`src/rtl/registers_bank_pkg.sv`:
```
// Shared defaults and types for the multi-port register bank.
package registers_bank_pkg;
  localparam int unsigned REG_DATA_W = 32;
  localparam int unsigned REG_ADDR_W = 5;
  localparam int unsigned ZERO_ADDR  = 0;

  typedef logic [REG_ADDR_W-1:0] reg_addr_t;
  typedef logic [REG_DATA_W-1:0] reg_data_t;
endpackage

```
`src/rtl/registers_scoreboard.sv`:
```
// Per-register busy bits with reserve/clear priority and a registered popcount.
module registers_scoreboard
  import registers_bank_pkg::*;
#(
  parameter int unsigned ADDR_W   = REG_ADDR_W,
  parameter int unsigned NUM_RD   = 2,
  parameter int unsigned NUM_WR   = 2,
  parameter bit          ZERO_REG = 1'b1
) (
  input  logic                     i_clk,
  input  logic                     i_reset,
  input  logic [NUM_RD*ADDR_W-1:0] i_read_register,
  input  logic [NUM_WR-1:0]        i_write_enable,
  input  logic [NUM_WR*ADDR_W-1:0] i_write_register,
  input  logic                     i_reserve_valid,
  input  logic [ADDR_W-1:0]        i_reserve_register,
  output logic [NUM_RD-1:0]        o_read_busy,
  output logic [ADDR_W:0]          o_busy_count
);
  localparam int unsigned       DEPTH  = 1 << ADDR_W;
  localparam logic [ADDR_W-1:0] ZERO_A = ADDR_W'(ZERO_ADDR);

  logic [DEPTH-1:0] r_busy;
  logic [DEPTH-1:0] w_busy_next;
  logic [ADDR_W:0]  r_count;
  logic [ADDR_W:0]  w_count_next;

  // Clears first so a same-cycle reservation (newer producer) wins.
  always_comb begin
    w_busy_next = r_busy;
    for (int unsigned j = 0; j < NUM_WR; j++) begin
      if (i_write_enable[j]) begin
        w_busy_next[i_write_register[j*ADDR_W +: ADDR_W]] = 1'b0;
      end
    end
    if (i_reserve_valid && !(ZERO_REG && i_reserve_register == ZERO_A)) begin
      w_busy_next[i_reserve_register] = 1'b1;
    end
    w_count_next = '0;
    for (int unsigned i = 0; i < DEPTH; i++) begin
      w_count_next = w_count_next + (ADDR_W+1)'(w_busy_next[i]);
    end
  end

  always_ff @(posedge i_clk) begin
    if (!i_reset) begin
      r_busy  <= '0;
      r_count <= '0;
    end else begin
      r_busy  <= w_busy_next;
      r_count <= w_count_next;
    end
  end

  always_comb begin : p_read_busy
    logic [ADDR_W-1:0] ra;
    logic              hit;
    ra          = '0;
    hit         = 1'b0;
    o_read_busy = '0;
    for (int unsigned k = 0; k < NUM_RD; k++) begin
      ra  = i_read_register[k*ADDR_W +: ADDR_W];
      hit = 1'b0;
      for (int unsigned j = 0; j < NUM_WR; j++) begin
        if (i_write_enable[j] && i_write_register[j*ADDR_W +: ADDR_W] == ra) begin
          hit = 1'b1;
        end
      end
      o_read_busy[k] = r_busy[ra] && !hit;
    end
  end

  assign o_busy_count = r_count;
endmodule

```
`src/rtl/registers_bank_mp.sv`:
```
// Multi-port register file with write-to-read bypass and an issue scoreboard.
module registers_bank_mp
  import registers_bank_pkg::*;
#(
  parameter int unsigned DATA_W   = REG_DATA_W,
  parameter int unsigned ADDR_W   = REG_ADDR_W,
  parameter int unsigned NUM_RD   = 2,
  parameter int unsigned NUM_WR   = 2,
  parameter bit          ZERO_REG = 1'b1
) (
  input  logic                     i_clk,
  input  logic                     i_reset,
  input  logic [NUM_RD*ADDR_W-1:0] i_read_register,
  output logic [NUM_RD*DATA_W-1:0] o_read_data,
  output logic [NUM_RD-1:0]        o_read_busy,
  input  logic [NUM_WR-1:0]        i_write_enable,
  input  logic [NUM_WR*ADDR_W-1:0] i_write_register,
  input  logic [NUM_WR*DATA_W-1:0] i_write_data,
  input  logic                     i_reserve_valid,
  input  logic [ADDR_W-1:0]        i_reserve_register,
  output logic [ADDR_W:0]          o_busy_count
);
  localparam int unsigned       DEPTH  = 1 << ADDR_W;
  localparam logic [ADDR_W-1:0] ZERO_A = ADDR_W'(ZERO_ADDR);

  generate
    if (NUM_RD < 1 || NUM_WR < 1 || ADDR_W < 1) begin : g_bad_params
      $error("registers_bank_mp: NUM_RD, NUM_WR and ADDR_W must all be >= 1");
    end
  endgenerate

  logic [DATA_W-1:0] r_regs [DEPTH];

  // Ascending port order: the last NBA to an address (highest port) wins.
  always_ff @(posedge i_clk) begin
    if (!i_reset) begin
      for (int unsigned i = 0; i < DEPTH; i++) begin
        r_regs[i] <= '0;
      end
    end else begin
      for (int unsigned j = 0; j < NUM_WR; j++) begin
        if (i_write_enable[j] &&
            !(ZERO_REG && i_write_register[j*ADDR_W +: ADDR_W] == ZERO_A)) begin
          r_regs[i_write_register[j*ADDR_W +: ADDR_W]] <= i_write_data[j*DATA_W +: DATA_W];
        end
      end
    end
  end

  always_comb begin : p_read
    logic [ADDR_W-1:0] ra;
    logic [DATA_W-1:0] rd;
    ra          = '0;
    rd          = '0;
    o_read_data = '0;
    for (int unsigned k = 0; k < NUM_RD; k++) begin
      ra = i_read_register[k*ADDR_W +: ADDR_W];
      rd = r_regs[ra];
      for (int unsigned j = 0; j < NUM_WR; j++) begin
        if (i_write_enable[j] && i_write_register[j*ADDR_W +: ADDR_W] == ra) begin
          rd = i_write_data[j*DATA_W +: DATA_W];
        end
      end
      if (ZERO_REG && ra == ZERO_A) begin
        rd = '0;
      end
      o_read_data[k*DATA_W +: DATA_W] = rd;
    end
  end

  registers_scoreboard #(
    .ADDR_W   (ADDR_W),
    .NUM_RD   (NUM_RD),
    .NUM_WR   (NUM_WR),
    .ZERO_REG (ZERO_REG)
  ) u_scoreboard (
    .i_clk              (i_clk),
    .i_reset            (i_reset),
    .i_read_register    (i_read_register),
    .i_write_enable     (i_write_enable),
    .i_write_register   (i_write_register),
    .i_reserve_valid    (i_reserve_valid),
    .i_reserve_register (i_reserve_register),
    .o_read_busy        (o_read_busy),
    .o_busy_count       (o_busy_count)
  );
endmodule

```
`config.mk`:
```
export PLATFORM = ihp-sg13g2
export DESIGN_NAME = registers_bank_mp
export DESIGN_NICKNAME = d
export VERILOG_FILES = /design/src/rtl/registers_bank_pkg.sv /design/src/rtl/registers_scoreboard.sv /design/src/rtl/registers_bank_mp.sv
export SDC_FILE = /design/constraint.sdc
export NUM_CORES = 2
export LEC_CHECK = 0
export BUFFER_PORTS_ARGS = -buffer_cell sg13g2_buf_2
export CAP_MARGIN = 20
export CORE_MARGIN = 24
export CORE_UTILIZATION = 25
export DETAILED_ROUTE_END_ITERATION = 8
export HOLD_SLACK_MARGIN = 0.15
export PLACE_DENSITY_LB_ADDON = 0.08
export SLEW_MARGIN = 20
export SYNTH_ARGS = -nofsm -noshare
export SYNTH_HDL_FRONTEND = slang
export SYNTH_HIERARCHICAL = 1
export SYNTH_SLANG_ARGS = --single-unit
export TNS_END_PERCENT = 30
```
`constraint.sdc`:
```
create_clock -name i_clk -period 6.9 [get_ports i_clk]
set_input_delay 0.69 -clock i_clk [delete_from_list [all_inputs] [get_ports i_clk]]
set_output_delay 0.69 -clock i_clk [all_outputs]
set_load 0.03 [all_outputs]
```
; After elaboration in Yosys (flattened, before gate mapping)
; Memory sizes are Yosys's and may differ from the RTL's.
; Cells that the tools add are included.
[classes]
add_sub_neg = 31
mul = 0
div_mod_pow = 0
magnitude_cmp = 8
n_eq_ne = 4
shift = 0
n_mux = 36
bitwise_logic = 5
n_reduce_logical = 24
[op_table]
columns = op, n
row1 = $mux W32, 11
row2 = $add A6 B1 Y6, 30
row3 = $and A32 B32 Y32, 2
row4 = $not A32 Y32, 2
row5 = $reduce_or A32 Y1, 2
row6 = $or A32 B32 Y32, 1
row7 = $lt A5 B6 Y1 const B, 5
row8 = $logic_not A5 Y1, 5
row9 = $eq A5 B5 Y1, 4
row10 = $mux W1, 18
row11 = $demux W1 S5, 3
row12 = $ge A5 B1 Y1 const B, 3
row13 = $logic_and A1 B1 Y1, 12
row14 = $bmux W1 S5, 2
row15 = $mux W5, 2
row16 = $logic_not A1 Y1, 5
row17 = $add A1 B1 Y2, 1
[word_totals]
reg_bits = 38
latch_bits = 0
ram_bits = 1024
rom_bits = 0
inputBits = 94
out_inout_bits = 72
elab_cells = 111
n_memories = 1
[memory_table]
columns = memory, depth, width, rd, rd_clocked_by_memory_dff, wr, line
row1 = r_regs, 32, 32, 2, 0, 32, registers_bank_mp.sv:32  ; logic [DATA_W-1:0] r_regs [DEPTH];

; Logic depth before layout (Yosys ltp)
[depth]
depth_word = 42
ltp_mapped = 21

; By module
; Netlist, hierarchy kept.
[modules_own_cells]
columns = mod, n_inst, cells_per_inst, area_per_inst_um2, seq_area_each_um2
row1 = registers_bank_mp, 1, 7728, 130520.4, 48596.9
row2 = registers_scoreboard, 1, 617, 8845.7, 1861.6

; Worst setup path before layout
; Ideal clock, no wire load.
[synth_timing]
kind = input -> register
from = input i_write_register[6]
to = register u_scoreboard.r_count[3], in the netlist u_scoreboard/o_busy_count[3]
setup_ps = 122
t_arrival_ps = 3356
required_time_ps = 6778
path_slack_ps = 3422
stages = 18
cell_sequence = buf_16 nand3b_1 o21ai_1 o21ai_1 xnor2_1 xnor2_1 nand3_1 nand2_2 mux2_2 mux2_1 or3_1 buf_4 and4_1 nor4_2 a221oi_1 nor4_2 a21o_2 mux2_1
[synth_via]
elab_chain_len = 40
elab_cells_between_ends = 41
[synth_rtl]
columns = item, line
row1 = from (decl), registers_bank_mp.sv:17  ; input logic [NUM_WR*ADDR_W-1:0] i_write_register,
row2 = $lt A5 B6 Y1 (not written as such) or $ge A5 B1 Y1 (tied branches), registers_scoreboard.sv:33  ; w_busy_next[i_write_register[j*ADDR_W +: ADDR_W]] = 1'b0;
row3 = $logic_and A1 B1 Y1 (not written as such), registers_scoreboard.sv:33
row4 = $mux W1 (not written as such), registers_scoreboard.sv:33
row5 = $demux W1 S5 *, registers_scoreboard.sv:33
row6 = $not A32 Y32 (no line) *, n/a
row7 = $and A32 B32 Y32 (no line) *, n/a
row8 = $mux W32 *, registers_scoreboard.sv:32  ; if (i_write_enable[j]) begin
row9 = $or A32 B32 Y32 (no line), n/a
row10 = $mux W32 *, registers_scoreboard.sv:36  ; if (i_reserve_valid && !(ZERO_REG && i_reserve_register == ZERO_A)) begin
row11 = $add A1 B1 Y2, registers_scoreboard.sv:41  ; w_count_next = w_count_next + (ADDR_W+1)'(w_busy_next[i]);
row12 = $add A6 B1 Y6 (29 in series), registers_scoreboard.sv:41
row13 = $add A6 B1 Y6 *, registers_scoreboard.sv:41
row14 = to (signal assigned), registers_scoreboard.sv:51  ; r_count <= w_count_next;
row15 = to (decl), registers_scoreboard.sv:25  ; logic [ADDR_W:0] r_count;
; Every way passes the cells marked *; elsewhere a longest branch is shown, timed or not.
; A chain may end at the register's enable or synchronous reset.

; Worst setup path after layout
[layout_timing]
from = input i_read_register[0]
to = output o_read_data[9]
[layout_via]
elab_chain_len = 5
elab_cells_between_ends = 9
[layout_rtl]
columns = item, line
row1 = from (decl), registers_bank_mp.sv:13  ; input logic [NUM_RD*ADDR_W-1:0] i_read_register,
row2 = branches (longest 4 deep; another with $mem_v2 Z32 W32), n/a
row3 = $mux W32 *, registers_bank_mp.sv:64  ; if (ZERO_REG && ra == ZERO_A) begin
row4 = to (decl), registers_bank_mp.sv:14  ; output logic [NUM_RD*DATA_W-1:0] o_read_data,
; Mark *: on every way between the ends.

==> summary.txt <==
CTS
  – Largest buffer count on any clock path: 4
  – Clock latency on the worst-skew pair: ~0.43 ns
  – Setup Buffers After CTS: 0
  – TritonCTS buffer count: between 150 and 200
  – CTS tree: built
  – Clk sink count: between 1000 and 1500
  – Cts hold-fix bufs: 0
  – H-tree depth: 5
  – Clock-pin slew on the worst setup and hold paths: approximately 0.030 ns
  – Cts repair resizes: 0
  – Clk root buf: buf_16

Detailed routing
  – Routed via count: approximately 69000
  – Vias per inst: between 6 and 7
  – Pre-antenna DRT Iters: 5
  – DRC: 0
  – Drt total wl: between 500000 and 600000 µm
  – First DRT Iteration DRCs: between 4000 and 5000
  – Drt wl/cell: between 50 and 60 µm
  – Post-route ant nets: 0

Floorplan
  – Core Footprint: roughly 550000 µm²
  – # rows: approximately 200
  – Tap cells: 0
  – Die Ht: just under 800 µm
  – Die width: slightly below 800 µm
  – Io pins: 166
  – Die Footprint: 631000 µm²
  – Initial Util: 25.2%

Yosys
  – Synth Flop Type: dfrbpq_1
  – Sequential share of the synthesized area: between 30% and 40%
  – Yosys top cell area share: approximately 36%
  – Post-Syn Area per Cell: ~17 µm²
  – Post-Syn Instances: about 8300
  – Synth unique cells: 49
  – Yosys warning total: 4
  – Synthesized area: between 100000 and 150000 µm²
  – Post-synth top area cell: dfrbpq_1
  – Register bit total from synthesis: 1030
  – Synth area leaders: dfrbpq_1 (36%), mux4_1 (12%), a21oi_1 (7.1%)

Cells and area
  – Area delta synth->final: 7.03%
  – Fill cell count: 37900
  – Multi-input gate area: 71100 µm²
  – Register area: 50500 µm²
  – Layout cell share with drive strength beyond 1: about 5.3%
  – Final nets: between 9000 and 10000

Critical path
  – Delay-heaviest family, CP: buffers and inverters
  – Worst Setup Path Type: in2out
  – Worst reg2reg path depth: 15
  – Reg-to-reg critical path endpoint: u_scoreboard/o_busy_count[3]
  – Worst Path Arrival: slightly below 4 ns
  – Data required, critical path: roughly 6.2 ns
  – Crit path buffers/inverters: 8
  – CP startpoint kind: input pin
  – CP max FO: 8
  – Crit-path slowest cell: buf_1
  – Critical-path cell list: buf_2 -> buf_1 -> buf_1 -> buf_1 -> buf_1 -> buf_1 -> buf_1 -> mux4_1 -> mux2_1 -> nand2_1 -> nand4_1 -> nand3_1 -> o21ai_1 -> buf_2
  – Most used cell, CP: buf_1
  – Worst R2R Setup Slack: between 3 and 4 ns
  – Critical Path End Type: output pin
  – R2r startpoint: u_scoreboard/r_busy[29]
  – Crit-path max cell delay: around 0.38 ns

GRT
  – Largest net degree at the start of global routing: 9
  – Initial antenna violation count: 5
  – Tot GR Track Use: 10.4%
  – GRT Residual Overflow: 0
  – Vias in the first global route: around 68000
  – First-pass GRT wire length: about 700000 µm

Power
  – LEAKAGE: 25.7 µW
  – VDD IR max: between 0.003 and 0.004 V
  – Power density over the cells: around 100 nW/µm²

Placed design
  – Post-DP HPWL: between 400000 and 500000 µm
  – PortBufs: roughly 170
  – Final Wtd Congestion: between 0.4 and 0.5

Timing
  – Final min period: 4.64 ns
  – Pins Over Slew Limit: 0
  – Final setup viols: 0
  – Endpoints failing hold: 0
  – Max-fanout violation count: 1
  – RSZ-0062 raised after global routing: no
  – Worst slew pin tran: about 1.3 ns
  – Rel. slew slack: roughly half
  – Final hold slack: between 0.2 and 0.3 ns
  – TNS Setup: 0 ns
  – Fmax: 215 MHz
  – Clock skew: approximately 0.0085 ns
  – Final period util: a little under 70%

Min path
  – Hold Path Depth: 2
  – WHS Endpoint: r_regs[1][28]
  – Min-delay worst type: reg2reg
  – HP Start: r_regs[1][28]

Run
  – # Max-Cap Violations: 0

Status
  – Violated checks: fanout limit
  – Outcome: finished with violations
## synth_stat cells, drive strengths merged, types with 32 or more instances
| cell type | number |
|---|---|
| a22oi | 236 |
| mux2 | 177 |
| nand3 | 771 |
| nor2b | 35 |
| or2 | 36 |
| nand2 | 1202 |
| or3 | 34 |
| dfrbpq | 1030 |
| a221oi | 60 |
| nand2b | 59 |
| buf | 1144 |
| and3 | 117 |
| nand4 | 83 |
| inv | 205 |
| xnor2 | 40 |
| xor2 | 38 |
| and2 | 32 |
| o21ai | 324 |
| a21o | 655 |
| nor2 | 251 |
| nor3 | 190 |
| a21oi | 1098 |
| mux4 | 457 |
## cells in the final DEF, fill, tap and decap left out, drive strengths merged
cell,n
o21ai,324
xor2,38
nor2,251
mux4,457
nand2,1202
a21o,655
a22oi,236
buf,1656
nand3b,17
nand4,83
and3,117
nand3,771
dfrbpq,1030
mux2,177
antennanp,3
inv,207
a221oi,60
tiehi,1030
nor3,190
nor4,23
and2,32
nor2b,35
a21oi,1098
and4,13
nand2b,59
or2,36
xnor2,40
or4,7
or3,34
## cells by family (layout without fill, tap and decap cells)
logic type / Yosys count / after routing / synth area share, %
AOI/OAI and AO/OA: 2373 / 2373 / 17.7
xor gates and xnor gates: 78 / 78 / 0.812
buffers and inverters: 1358 / 1863 / 12.7
DFF: 1030 / 1030 / 36.2
muxes: 634 / 634 / 14.8
other: 2 / 1033 / 0.0104
and+or+nand+nor: 2870 / 2870 / 17.7
## sequential cells by signal, summed over array words and instances (netlist names)
name / count
u_scoreboard/r_busy: 32
u_scoreboard/o_busy_count: 6
r_regs: 992
## worst max path at each step
stage,start,end,slack [ns],cells after the start
finish,i_read_register[0],o_read_data[9],2.26,14
detailed placement,i_read_register[0],o_read_data[9],2.14,14
CTS,i_read_register[0],o_read_data[9],2.15,14
global placement,i_read_register[0],o_read_data[9],2.18,14
floorplan,i_write_register[6],u_scoreboard/o_busy_count[3],3.42,18
global route,i_read_register[0],o_read_data[9],1.93,14
## power by group
part	internal [µW]	switching (µW)	total (µW)
registers	8200	53.2	8260
clock network	3660	2200	5880
logic	541	890	1430
## cell type report
class                      instances  share of cell area [%]
clock buffer                     173                    5.26
clock inverter                     2                 0.00730
timing repair buffer            1483                    7.43
tie                             1030                    5.01
antenna                            3                  0.0109
sequential                      1030                    33.8
multi-input combinational       5955                    47.7
inverter                         205                   0.765
## stage by stage
stage | setup slack, ns | area (µm²) | std cells | power, µW | util [%]
after floorplan | 3.42 | 147000 | 9373 | 9310 | -
after global placement | 2.18 | 141000 | 9703 | 9750 | 25.6
after detailed placement | 2.14 | 141000 | 9703 | 9750 | 25.6
after CTS | 2.15 | 149000 | 9878 | 15600 | 27.0
after global routing | 1.93 | 149000 | 9879 | 16000 | 27.0
final | 2.26 | 149000 | 9881 | 15600 | 27.0
## tightest hold or removal path, cell delays in order (launching register included)
cell,delay [ns]
dfrbpq_1,0.18
nand2_1,0.04
nand2_1,0.04
## per-layer routing
metal / track usage (%) / vias up / routed length, µm
Metal2: 22.6 / 33400 / 248000
Metal4: 0.446 / 107 / 18100
Metal5: 0.189 / - / 3220
Metal1: - / 33100 / -
Metal3: 18.5 / 1954 / 257000
No activity file was read; power rests on OpenSTA's default activity.
